File: src/rtl/control_pkg.sv
// Shared encodings for the multicycle RV32I control path: states, opcodes, mux selects, control bundle.
package control_pkg;

   typedef enum logic [3:0] {
      S_FETCH      = 4'd0,
      S_DECODE     = 4'd1,
      S_MEMADR     = 4'd2,
      S_MEMREAD    = 4'd3,
      S_MEMWB      = 4'd4,
      S_MEMWRITE   = 4'd5,
      S_EXECUTER   = 4'd6,
      S_EXECUTEI   = 4'd7,
      S_ALUWB      = 4'd8,
      S_BRANCHIFEQ = 4'd9,
      S_JAL        = 4'd10
   } state_t;

   localparam logic [6:0] OP_LOAD   = 7'b0000011;
   localparam logic [6:0] OP_STORE  = 7'b0100011;
   localparam logic [6:0] OP_RTYPE  = 7'b0110011;
   localparam logic [6:0] OP_ITYPE  = 7'b0010011;
   localparam logic [6:0] OP_BRANCH = 7'b1100011;
   localparam logic [6:0] OP_JAL    = 7'b1101111;

   localparam logic [1:0] ALU_OP_ADD   = 2'b00;
   localparam logic [1:0] ALU_OP_SUB   = 2'b01;
   localparam logic [1:0] ALU_OP_FUNCT = 2'b10;

   localparam logic [1:0] SRC_A_PC    = 2'b00;
   localparam logic [1:0] SRC_A_OLDPC = 2'b01;
   localparam logic [1:0] SRC_A_RD1   = 2'b10;

   localparam logic [1:0] SRC_B_RD2  = 2'b00;
   localparam logic [1:0] SRC_B_IMM  = 2'b01;
   localparam logic [1:0] SRC_B_FOUR = 2'b10;

   localparam logic [1:0] RES_ALUOUT = 2'b00;
   localparam logic [1:0] RES_MEM    = 2'b01;
   localparam logic [1:0] RES_ALU    = 2'b10;

   typedef struct packed {
      logic       pc_update;
      logic       branch;
      logic       adr_src;
      logic       mem_write;
      logic       ir_write;
      logic       reg_write;
      logic [1:0] result_src;
      logic [1:0] alu_src_a;
      logic [1:0] alu_src_b;
      logic [1:0] alu_op;
   } ctrl_t;

endpackage

File: src/rtl/control_output_decoder.sv
// Combinational Moore decode of the control state into the datapath control bundle.
module control_output_decoder
   import control_pkg::*;
(
   input  state_t state_i,
   output ctrl_t  ctrl_o
);

   always_comb begin
      ctrl_o = '0;
      unique case (state_i)
         S_FETCH: begin
            ctrl_o.ir_write   = 1'b1;
            ctrl_o.pc_update  = 1'b1;
            ctrl_o.alu_src_a  = SRC_A_PC;
            ctrl_o.alu_src_b  = SRC_B_FOUR;
            ctrl_o.alu_op     = ALU_OP_ADD;
            ctrl_o.result_src = RES_ALU;
         end
         // Branch target precompute: old_pc + imm parked in alu_out
         S_DECODE: begin
            ctrl_o.alu_src_a = SRC_A_OLDPC;
            ctrl_o.alu_src_b = SRC_B_IMM;
         end
         S_MEMADR: begin
            ctrl_o.alu_src_a = SRC_A_RD1;
            ctrl_o.alu_src_b = SRC_B_IMM;
         end
         S_MEMREAD: begin
            ctrl_o.adr_src    = 1'b1;
            ctrl_o.result_src = RES_ALUOUT;
         end
         S_MEMWB: begin
            ctrl_o.result_src = RES_MEM;
            ctrl_o.reg_write  = 1'b1;
         end
         S_MEMWRITE: begin
            ctrl_o.adr_src    = 1'b1;
            ctrl_o.mem_write  = 1'b1;
            ctrl_o.result_src = RES_ALUOUT;
         end
         S_EXECUTER: begin
            ctrl_o.alu_src_a = SRC_A_RD1;
            ctrl_o.alu_src_b = SRC_B_RD2;
            ctrl_o.alu_op    = ALU_OP_FUNCT;
         end
         S_EXECUTEI: begin
            ctrl_o.alu_src_a = SRC_A_RD1;
            ctrl_o.alu_src_b = SRC_B_IMM;
            ctrl_o.alu_op    = ALU_OP_FUNCT;
         end
         S_ALUWB: begin
            ctrl_o.result_src = RES_ALUOUT;
            ctrl_o.reg_write  = 1'b1;
         end
         S_BRANCHIFEQ: begin
            ctrl_o.alu_src_a  = SRC_A_RD1;
            ctrl_o.alu_src_b  = SRC_B_RD2;
            ctrl_o.alu_op     = ALU_OP_SUB;
            ctrl_o.result_src = RES_ALUOUT;
            ctrl_o.branch     = 1'b1;
         end
         S_JAL: begin
            ctrl_o.alu_src_a  = SRC_A_OLDPC;
            ctrl_o.alu_src_b  = SRC_B_FOUR;
            ctrl_o.result_src = RES_ALUOUT;
            ctrl_o.pc_update  = 1'b1;
         end
         default: ctrl_o = '0;
      endcase
   end

endmodule

File: src/rtl/multicycle_control_fsm.sv
// Main control FSM of the multicycle RV32I core.
// Define CONTROL_MEM_STALL_EN to add mem_ready and hold FETCH/MEMREAD/MEMWRITE until it is sampled high.
module multicycle_control_fsm
   import control_pkg::*;
(
   input  logic       clk,
   input  logic       reset_n,
   input  logic [6:0] opcode,
   input  logic       zero,
`ifdef CONTROL_MEM_STALL_EN
   input  logic       mem_ready,
`endif
   output logic       pc_write,
   output logic       adr_src,
   output logic       mem_write,
   output logic       ir_write,
   output logic       reg_write,
   output logic [1:0] result_src,
   output logic [1:0] alu_src_a,
   output logic [1:0] alu_src_b,
   output logic [1:0] alu_op,
   output logic       branch,
   output logic       illegal,
   output logic [3:0] state
);

   state_t state_q, state_d;
   logic   illegal_q, illegal_d;
   logic   mem_wait_c;
   state_t dec_state_c;
   ctrl_t  ctrl_c;

`ifdef CONTROL_MEM_STALL_EN
   assign mem_wait_c = ~mem_ready;
`else
   assign mem_wait_c = 1'b0;
`endif

   always_ff @(posedge clk) begin
      if (!reset_n) begin
         state_q   <= S_FETCH;
         illegal_q <= 1'b0;
      end else begin
         state_q   <= state_d;
         illegal_q <= illegal_d;
      end
   end

   always_comb begin
      state_d   = state_q;
      illegal_d = illegal_q;
      unique case (state_q)
         S_FETCH:    if (!mem_wait_c) state_d = S_DECODE;
         S_DECODE: begin
            unique case (opcode)
               OP_LOAD, OP_STORE: state_d = S_MEMADR;
               OP_RTYPE:          state_d = S_EXECUTER;
               OP_ITYPE:          state_d = S_EXECUTEI;
               OP_BRANCH:         state_d = S_BRANCHIFEQ;
               OP_JAL:            state_d = S_JAL;
               default: begin
                  state_d   = S_FETCH;
                  illegal_d = 1'b1;
               end
            endcase
         end
         S_MEMADR:     state_d = (opcode == OP_LOAD) ? S_MEMREAD : S_MEMWRITE;
         S_MEMREAD:    if (!mem_wait_c) state_d = S_MEMWB;
         S_MEMWB:      state_d = S_FETCH;
         S_MEMWRITE:   if (!mem_wait_c) state_d = S_FETCH;
         S_EXECUTER:   state_d = S_ALUWB;
         S_EXECUTEI:   state_d = S_ALUWB;
         S_ALUWB:      state_d = S_FETCH;
         S_BRANCHIFEQ: state_d = S_FETCH;
         S_JAL:        state_d = S_ALUWB;
         default:      state_d = S_FETCH;
      endcase
   end

   // Held in reset: selects show FETCH, all strobes suppressed
   assign dec_state_c = reset_n ? state_q : S_FETCH;

   control_output_decoder u_dec (
      .state_i (dec_state_c),
      .ctrl_o  (ctrl_c)
   );

   assign pc_write   = reset_n & (ctrl_c.pc_update | (ctrl_c.branch & zero));
   assign ir_write   = reset_n & ctrl_c.ir_write;
   assign mem_write  = reset_n & ctrl_c.mem_write;
   assign reg_write  = reset_n & ctrl_c.reg_write;
   assign adr_src    = ctrl_c.adr_src;
   assign result_src = ctrl_c.result_src;
   assign alu_src_a  = ctrl_c.alu_src_a;
   assign alu_src_b  = ctrl_c.alu_src_b;
   assign alu_op     = ctrl_c.alu_op;
   assign branch     = ctrl_c.branch;
   assign illegal    = illegal_q;
   assign state      = 4'(state_q);

endmodule

File: config.mk
export PLATFORM = ihp-sg13g2
export DESIGN_NAME = multicycle_control_fsm
export DESIGN_NICKNAME = d
export VERILOG_FILES = /design/src/rtl/control_pkg.sv /design/src/rtl/control_output_decoder.sv /design/src/rtl/multicycle_control_fsm.sv
export SDC_FILE = /design/constraint.sdc
export NUM_CORES = 1
export LEC_CHECK = 0
export BUFFER_PORTS_ARGS = -buffer_cell sg13g2_buf_2
export CAP_MARGIN = 20
export CORE_AREA = 20 20 83 86
export DETAILED_ROUTE_END_ITERATION = 12
export DIE_AREA = 0 0 103 106
export PLACE_DENSITY = 0.54
export SYNTH_ARGS = -nofsm -noshare
export SYNTH_HDL_FRONTEND = slang
export SYNTH_SLANG_ARGS = --single-unit
File: constraint.sdc
create_clock -name clk -period 1.1 [get_ports clk]
set_input_delay 0.165 -clock clk [delete_from_list [all_inputs] [get_ports clk]]
set_output_delay 0.165 -clock clk [all_outputs]
set_load 0.005 [all_outputs]
==> results of run 1 <==
==> worst max-delay path: stages (launching register included) <==
cell	delay, ps
dfrbpq_2	210
nand2b_2	130
buf_4	90
o21ai_1	80
and3_1	140
buf_2	80
==> per-stage QoR <==
step	hold slack, ps	setup slack, ps	utilization	power (W)
after floorplan	264	272	-	0.000301
after global placement	285	87.6	0.335	0.000345
after detailed placement	290	135	0.335	0.000346
after CTS	224	1.22	0.352	0.000452
after global routing	239	-6.84	0.365	0.000478
final	226	61.6	0.365	0.000456
==> layout by cell type (no fill, tap or decap), types with 2 or more instances in the layout <==
cell type  instances
a21o_1             4
dfrbpq_2           4
nor2_1             5
inv_1              4
nor3_1             3
xnor2_1            3
o21ai_1            4
nor4_1             2
nor4_2             2
nand3b_1           2
buf_2             36
and3_1             2
nor2b_1            3
nand2b_1           3
nand2_1            7
a22oi_1            2
tiehi              5
nor2_2             4
buf_1              7
nand4_1            2
nand3_1            3
a21oi_1            7
==> layer usage <==
layer / track usage / part of all wire / up-vias
Metal4: 0 / 0.015 / 0
Metal1: - / - / 358
Metal2: 0.103 / 0.59 / 329
Metal3: 0.0527 / 0.39 / 12
Metal5: 0 / 0 / -
==> power by group through the flow <==
stage               Sequential [W]  Combinational (W)  Clock [W]
floorplan                 0.000261          0.0000405          0
global placement          0.000261          0.0000839          0
detailed placement        0.000261          0.0000850          0
CTS                       0.000258          0.0000895   0.000104
global route              0.000260           0.000104   0.000114
finish                    0.000260          0.0000940   0.000102
==> cell type report <==
cell class / instances / area, sq um
sequential: 5 / 252
inverter: 4 / 23.6
fill: 269 / 2400
clock inverter: 1 / 5.44
tie: 5 / 36.3
multi-input combinational: 64 / 668
timing repair buffer: 41 / 365
clock buffer: 3 / 27.2
==> worst min path at each step <==
| stage | start | to |
|---|---|---|
| floorplan | reset_n | illegal$_SDFFE_PN0P_ |
| detailed placement | illegal$_SDFFE_PN0P_ | illegal$_SDFFE_PN0P_ |
| CTS | opcode[1] | state[1]$_SDFF_PN0_ |
| global placement | illegal$_SDFFE_PN0P_ | illegal$_SDFFE_PN0P_ |
| global route | opcode[1] | state[1]$_SDFF_PN0_ |
| finish | opcode[1] | state[1]$_SDFF_PN0_ |
==> cell families (layout without fill, tap and decap cells) <==
group | after synthesis | in the layout | synth area share
and+or+nand+nor | 43 | 43 | 0.418
AOI/OAI and AO/OA | 17 | 17 | 0.175
buffers and inverters | 8 | 49 | 0.0921
DFF | 5 | 5 | 0.249
xor gates and xnor gates | 4 | 4 | 0.0589
other | 1 | 5 | 0.00737
==> cell usage after synthesis <==
master,n,area [sq um]
nand2_1,8,58.1
nor2_1,8,58.1
a21oi_1,7,63.5
dfrbpq_1,5,245
a21o_1,4,50.8
inv_1,4,21.8
o21ai_1,4,36.3
nand2b_1,3,27.2
nand3_1,3,27.2
nor2b_1,3,27.2
nor3_1,3,27.2
nor4_1,3,32.7
xnor2_1,3,43.5
a22oi_1,2,21.7
and3_1,2,25.4
buf_1,2,14.5
nand3b_1,2,25.4
nand4_1,2,21.8
and2_1,1,9.07
buf_16,1,45.4
buf_2,1,9.07
nand2b_2,1,14.5
nor2_2,1,10.9
nor2b_2,1,12.7
nor4_2,1,21.8
or3_1,1,12.7
tiehi,1,7.26
xor2_1,1,14.5
==> flip-flops by register name (all words and copies together), names as in the netlist <==
| register | cells |
|---|---|
| state | 4 |
| illegal | 1 |
==> repair_timing <==
item / 4_1_cts / 5_1_grt
hold buffers: 0 / 0
pin swaps: 1 / 1
endpoints found under the setup margin: 2 / 9
setup buffers: 3 / 1
gates resized for setup: 1 / 13
==> flow_metrics.tcl, run 1 <==
set metrics [dict create \
    status "finished clean" \
    avgSynthCellArea_sq_um 12.6 \
    htreeDepth 1 \
    seq_power_share 0.570 \
    clockPowerShare 0.224 \
    slew_viol_final 0 \
    ant_nets 0 \
    hold_path.class "in -> reg" \
    crit_type "reg -> out" \
    start_kind "flip-flop" \
    r2r_start "state[1]$_SDFF_PN0_" \
    core_sq_mm 0.00377 \
    cts_sinks 5 \
    cts_made_buffers 3 \
    worst_hold_path.num_cells 3 \
    clock_latency_ps 140 \
    num_rows 16 \
    drv_fanout 0 \
    drv_cap 0 \
    dp.cells 115 \
    skew_ps 1.62 \
    overflow 0 \
    drt-metal2-wl_mm 1.71 \
    place_congestion 0.528 \
    finalHoldViolCount 0 \
    antenna_cells 0 \
    floorplan.initialDensity 0.261 \
    drc 0 \
    worstSetupEndpoint "alu_src_a[0]" \
    r2r_end "state[1]$_SDFF_PN0_" \
    slew_headroom 0.927 \
    critPathArrivalTime_ps 870 \
    wl_metal3_mm 1.14 \
    drtIter0Drc 37 \
    tightest_slew_ps 182 \
    reg2reg_depth 6 \
    syn_area_sq_um 985 \
    p_per_area_mw_per_mm2 331 \
    synth.distinct_cells 28 \
    ir_worst_vdd_mv 2.09 \
    rsz0062_at_grt "yes" \
    fin_crit_sh 0.944 \
    syn-instance-count 78 \
    p_sw_frac 0.223 \
    seq_area_frac_synth 0.249 \
    clockBufferDepth 2 \
    yosysWarnings 1 \
    grt_pass1_vias 699 \
    nets 134 \
    num_io_pins 29 \
    grt_pass1_wl_mm 4.38 \
    dp.final_hpwl_mm 2.34 \
    p_int_w 0.000354 \
    fmax_mhz 963 \
    tns_ps 0 \
    clockRootBuffer "buf_2" \
    area_delta_synth_final_pct 39.8 \
    fin_crit_ps 1040 \
    tapCellCount 0 \
    ff2ff_setup_slack_ps 140 \
    portBuffers 28 \
    leakage_nw 152 \
    wl_metal4_um 43 \
    synth-seq-cells 5 \
    pwr-share-comb 0.206 \
    track_usage 0.0370 \
    num_vias 699 \
    cts_tree "built" \
    setup_viol 0 \
    antenna_found_initial 0 \
    drive_gt1_frac 0.415 \
    finalNonFillerCells 123 \
    design_area_sq_mm 0.00138 \
    post_drt_wl_per_cell_um 23.5 \
    dieArea_sq_mm 0.0109 \
    drtPass1Iterations 4 \
    path_clk_slew_ps 40 \
    grt_max_degree 9 \
    dpl_cell_area_sq_mm 0.00126 \
    die_w_um 103 \
    p_sw_w 0.000102 \
    crit_start "state[1]$_SDFF_PN0_" \
    viasPerCell 5.68 \
    die_h_um 106 \
    worst-path-max-fanout 6 \
    cp.required_ps 940 \
    end_kind "output pin" \
    wl_mm 2.89 \
]
Note: power is estimated with default switching activity, not from simulation.
==> run 2, diff against run 1 <==
==> constraint.sdc (replaced) <==
create_clock -name clk -period 1.1 [get_ports clk]
set_input_delay 0.33 -clock clk [delete_from_list [all_inputs] [get_ports clk]]
set_output_delay 0.33 -clock clk [all_outputs]
set_load 0.005 [all_outputs]
==> flow_metrics.tcl, run 2 (synthesis gave the netlist of run 1 again) <==
set metrics [dict create \
    cts_made_buffers 3 \
    end_kind "output pin" \
    r2r_end "state[1]$_SDFF_PN0_" \
    hold_path_end "illegal$_SDFFE_PN0P_" \
    drt-metal2-wl_mm 1.78 \
    cp.required_ps 770 \
    setup_viol 13 \
    htreeDepth 1 \
    cts_tree "built" \
    die_w_um 103 \
    finalNonFillerCells 145 \
    critPathArrivalTime_ps 860 \
    design_area_sq_mm 0.00168 \
    post-route-util 0.445 \
    ir_worst_vdd_mv 3.15 \
    dieArea_sq_mm 0.0109 \
    skew_ps 2.79 \
    finalHoldViolCount 0 \
    wl_metal4_um 29 \
    wl_mm 3.05 \
    num_vias 747 \
    hold_path.class "reg -> reg" \
    drv_cap 0 \
    nets 156 \
    drtIter0Drc 32 \
    rsz0062_at_grt "yes" \
    grt_max_degree 9 \
    start_kind "flip-flop" \
    num_io_pins 29 \
    clockBufferDepth 2 \
    final_common_cell "buf_2" \
    fin_crit_sh 1.08 \
    dp.final_hpwl_mm 2.25 \
    largest_reg_flops 4 \
    fmax_mhz 841 \
    layout_setup_ws_ps -88.6 \
    core_sq_mm 0.00377 \
    fillers 248 \
    ff2ff_setup_slack_ps 130 \
    antenna_found_initial 0 \
    ant_nets 0 \
    slew_headroom 0.932 \
    path_clk_slew_ps 30 \
    p_per_area_mw_per_mm2 285 \
    crit_type "reg -> out" \
    drive_gt1_frac 0.469 \
    tightest_slew_ps 171 \
    r2r_start "state[2]$_SDFF_PN0_" \
    clockRootBuffer "buf_2" \
    post_drt_wl_per_cell_um 21.1 \
    overflow 0 \
    leakage_nw 140 \
    wl_metal3_mm 1.24 \
    reg2reg_depth 6 \
    status "complete, but fails checks" \
    grt_pass1_vias 745 \
    dpl_cell_area_sq_mm 0.00136 \
    grt_pass1_wl_mm 4.49 \
    worst-path-max-fanout 7 \
    portBuffers 28 \
    worst_hold_path.num_cells 2 \
    dp.cells 124 \
    post-place-ws_ps -77.5 \
    cts_sinks 5 \
    floorplan.initialDensity 0.261 \
    fin_crit_ps 1190 \
    holdWs_ps 282 \
    track_usage 0.0364 \
    die_h_um 106 \
    slowest_stage "dfrbpq_2" \
    antenna_cells 0 \
    num_rows 16 \
    path_cells "buf_4 -> buf_8 -> nor2_2 -> nand2_2 -> nor3_2 -> buf_2" \
    drc 0 \
    tapCellCount 0 \
    place_congestion 0.534 \
    drv_fanout 0 \
    viasPerCell 5.15 \
    area_delta_synth_final_pct 70.3 \
    max_stage_delay_ps 190 \
    layout_common_cells "36 x buf_2, 23 x buf_1, 6 x nor2_2, 6 x a21oi_1, 6 x buf_8" \
    clock_latency_ps 140 \
    violations "setup timing" \
    min_from "illegal$_SDFFE_PN0P_" \
    drtPass1Iterations 4 \
    slew_viol_final 0 \
]
## run 2: power by group
part	switching (W)	total (W)	internal [W]
registers	0.00000296	0.000258	0.000255
logic	0.0000579	0.000119	0.0000614
clock network	0.0000440	0.000100	0.0000561
## run 2: critical path, delay by kind of cell (launching register included)
kind	cells	cell delay, ps
and+or+nand+nor	3	290
buffers and inverters	3	250
DFF	1	190
## run 2: worst max path at each step
stage / end / slack, ps / start / cells after the start
floorplan: pc_write / 30 / reset_n / 4
global placement: pc_write / -60 / reset_n / 6
detailed placement: pc_write / -80 / reset_n / 6
CTS: pc_write / -80 / state[1]$_SDFF_PN0_ / 5
global route: result_src[0] / -130 / state[1]$_SDFF_PN0_ / 6
finish: result_src[0] / -90 / state[1]$_SDFF_PN0_ / 6
## run 2: through the flow
stage                     setup TNS, ps  total power, W
after detailed placement           -239        0.000355
after global routing              -1240        0.000500
after CTS                          -321        0.000461
after floorplan                       0        0.000301
final                              -553        0.000478
after global placement             -158        0.000355
## run 2: layout make-up
class | instances | area [sq um] | share of cell area
tie | 5 | 36.3 | 0.0216
sequential | 5 | 252 | 0.150
timing repair buffer | 63 | 622 | 0.371
clock inverter | 1 | 5.44 | 0.00324
clock buffer | 3 | 27.2 | 0.0162
inverter | 4 | 27.2 | 0.0162
multi-input combinational | 64 | 708 | 0.422
## run 2: repair_timing
item,CTS,global route
setup buffers,5,12
gates cloned,0,0
hold buffers,0,0
endpoints found under the hold margin,0,0
resized for setup,16,17
pin swaps,7,13
setup endpoints to repair,14,14
## run 2: layer usage
metal / share of wire / track usage / up-vias
Metal5: 0 / 0 / -
Metal4: 0.0095 / 0 / 0
Metal3: 0.41 / 0.0592 / 10
Metal2: 0.58 / 0.0910 / 336
Metal1: - / - / 401
==> run 3, diff against run 2 <==
Settings changed: ABC_AREA set to 1, PLACE_DENSITY 0.54 to 0.5.
==> flow_metrics.tcl, run 3 <==
set metrics [dict create \
    overflow 0 \
    grt_pass1_wl_mm 4.77 \
    dpl_cell_area_sq_mm 0.00125 \
    final_common_cell "buf_2" \
    synthTopCellsByArea "dfrbpq_1 29%, nand2_1 15%, nor2_1 10%, inv_1 8.9%, a21oi_1 7.4%" \
    hold_buffers 0 \
    finalNonFillerCells 156 \
    leakage_nw 141 \
    dp.final_hpwl_mm 2.11 \
    ir_worst_vdd_mv 5.28 \
    p_sw_frac 0.209 \
    finalHoldViolCount 0 \
    ff2ff_setup_slack_ps 0 \
    violations "setup timing" \
    nets 167 \
    cts_sinks 5 \
    worst_hold_path.num_cells 2 \
    drc 0 \
    syn-instance-count 82 \
    synth.distinct_cells 18 \
    dp.cells 129 \
    crit_start "state[3]$_SDFF_PN0_" \
    seq_power_share 0.572 \
    netlist.area_leader.share 0.285 \
    hold_path.class "reg -> reg" \
    p_sw_w 0.0000946 \
    clock_latency_ps 140 \
    r2r_start "state[3]$_SDFF_PN0_" \
    p_int_w 0.000357 \
    slew_viol_final 0 \
    yosys_most_used_dff "dfrbpq_1" \
    clockRootBuffer "buf_2" \
    grt_util_metal2 0.0993 \
    synth_common_cells "18 x nand2_1, 14 x inv_1, 12 x nor2_1" \
    min_from "illegal$_SDFFE_PN0P_" \
    largest_reg_flops 4 \
    rsz0062_at_grt "yes" \
    post-route-util 0.425 \
    syn_area_sq_um 858 \
    drv_fanout 0 \
    grt_util_metal3 0.0612 \
    viasPerCell 4.74 \
    setup_viol 15 \
    end_kind "output pin" \
    drtIter0Drc 41 \
    clockPowerShare 0.225 \
    yosys.cell_count.top_type "nand2_1" \
    p_per_area_mw_per_mm2 281 \
    metal4_usage 0 \
    track_usage 0.0387 \
    post_drt_wl_per_cell_um 17.5 \
    fin_crit_ps 1190 \
    place_congestion 0.527 \
    reg2reg_depth 12 \
    worst-path-max-fanout 4 \
    critPathArrivalTime_ps 860 \
    htreeDepth 1 \
    num_vias 739 \
    cts_made_buffers 3 \
    die_h_um 106 \
    slew_headroom 0.936 \
    portBuffers 28 \
    layout_setup_ws_ps -85.5 \
    seq_area_frac_synth 0.285 \
    die_w_um 103 \
    antenna_cells 0 \
    avgSynthCellArea_sq_um 10.5 \
    path_clk_slew_ps 40 \
    yosysWarnings 1 \
    ant_nets 0 \
    cp.required_ps 770 \
    tapCellCount 0 \
    dieArea_sq_mm 0.0109 \
    start_kind "flip-flop" \
    grt_pass1_vias 802 \
    tightest_slew_ps 162 \
    pwr-share-comb 0.203 \
    fmax_mhz 844 \
    tns_ps -591 \
    cts_tree "built" \
    clockBufferDepth 2 \
    drv_cap 0 \
    area_delta_synth_final_pct 87.1 \
    drive_gt1_frac 0.455 \
    wl_mm 2.73 \
    layout_common_cells "39 x buf_2, 29 x buf_1, 13 x nand2_1" \
    crit_type "reg -> out" \
    drtPass1Iterations 4 \
    grt_max_degree 8 \
    fin_crit_sh 1.08 \
    fillers 262 \
    top_usage_layer "Metal2" \
    num_io_pins 29 \
    status "complete, but fails checks" \
    antenna_found_initial 0 \
    floorplan.initialDensity 0.227 \
    num_rows 16 \
    skew_ps 6.09 \
    core_sq_mm 0.00377 \
    design_area_sq_mm 0.00161 \
    synth-seq-cells 5 \
    synth_area_leader_cell "dfrbpq_1" \
]
[run 3: cell types whose count changed after synthesis, sizes merged, moves of 3 or more]
cell / previous run / this run
a21o: 4 / 1
inv: 4 / 15
nor2: 9 / 14
nand2: 8 / 19
nor3: 3 / 6
buf: 4 / 1
xnor2: 3 / 0
o21ai: 4 / 1
nor4: 4 / 0
nand3: 3 / 7
[run 3: cell families (layout without fill, tap and decap cells)]
family | count (synthesis) | in the layout | synth area share
AOI/OAI and AO/OA | 9 | 9 | 0.0994
buffers and inverters | 16 | 86 | 0.106
DFF | 5 | 5 | 0.285
other | 1 | 5 | 0.00846
and+or+nand+nor | 51 | 51 | 0.501
[run 3: area by class of cell]
class | instances | area, sq um | area share
Inverter | 15 | 88.9 | 0.0554
Multi-Input combinational cell | 60 | 591 | 0.368
Sequential cell | 5 | 250 | 0.156
Timing Repair Buffer | 67 | 606 | 0.377
Clock buffer | 3 | 27.2 | 0.0169
Tie cell | 5 | 36.3 | 0.0226
Clock inverter | 1 | 5.44 | 0.00339
[run 3: stage by stage]
step	worst slack [ps]	total power (W)	hold WS, ps
after floorplan	22.3	0.000290	269
after global placement	-136	0.000331	276
after detailed placement	-123	0.000331	277
after CTS	-78.7	0.000450	288
after global routing	-159	0.000481	327
final	-85.5	0.000452	286
[run 3: power by group through the flow]
stage               sequential, W  clock [W]  combinational, W
global placement         0.000259          0         0.0000717
floorplan                0.000259          0         0.0000310
global route             0.000258   0.000119          0.000104
CTS                      0.000258   0.000105         0.0000875
detailed placement       0.000259          0         0.0000718
finish                   0.000258   0.000102         0.0000919
[run 3: repair_timing]
item                       in CTS  in global routing
setup endpoints to repair      14                 18
pin swaps                       8                 13
resized for setup              26                 11
setup buffers                  24                  3
[run 3: worst paths after layout]
path | endpoint
worst min register to register | illegal$_SDFFE_PN0P_
worst max register to register | state[3]$_SDFF_PN0_
worst min-delay path | illegal$_SDFFE_PN0P_
worst max-delay path | adr_src
[run 3: critical path, stage by stage, from the launching register on]
cell,delay (ps)
dfrbpq_1,180
buf_2,80
nor2_2,110
buf_2,110
nand3_1,70
o21ai_1,50
buf_2,100
[run 3: layer usage]
metal   share of wire  routed length [um]
Metal2           0.52                1430
Metal3           0.45                1220
Metal4          0.027                  74
Metal5              0                   0
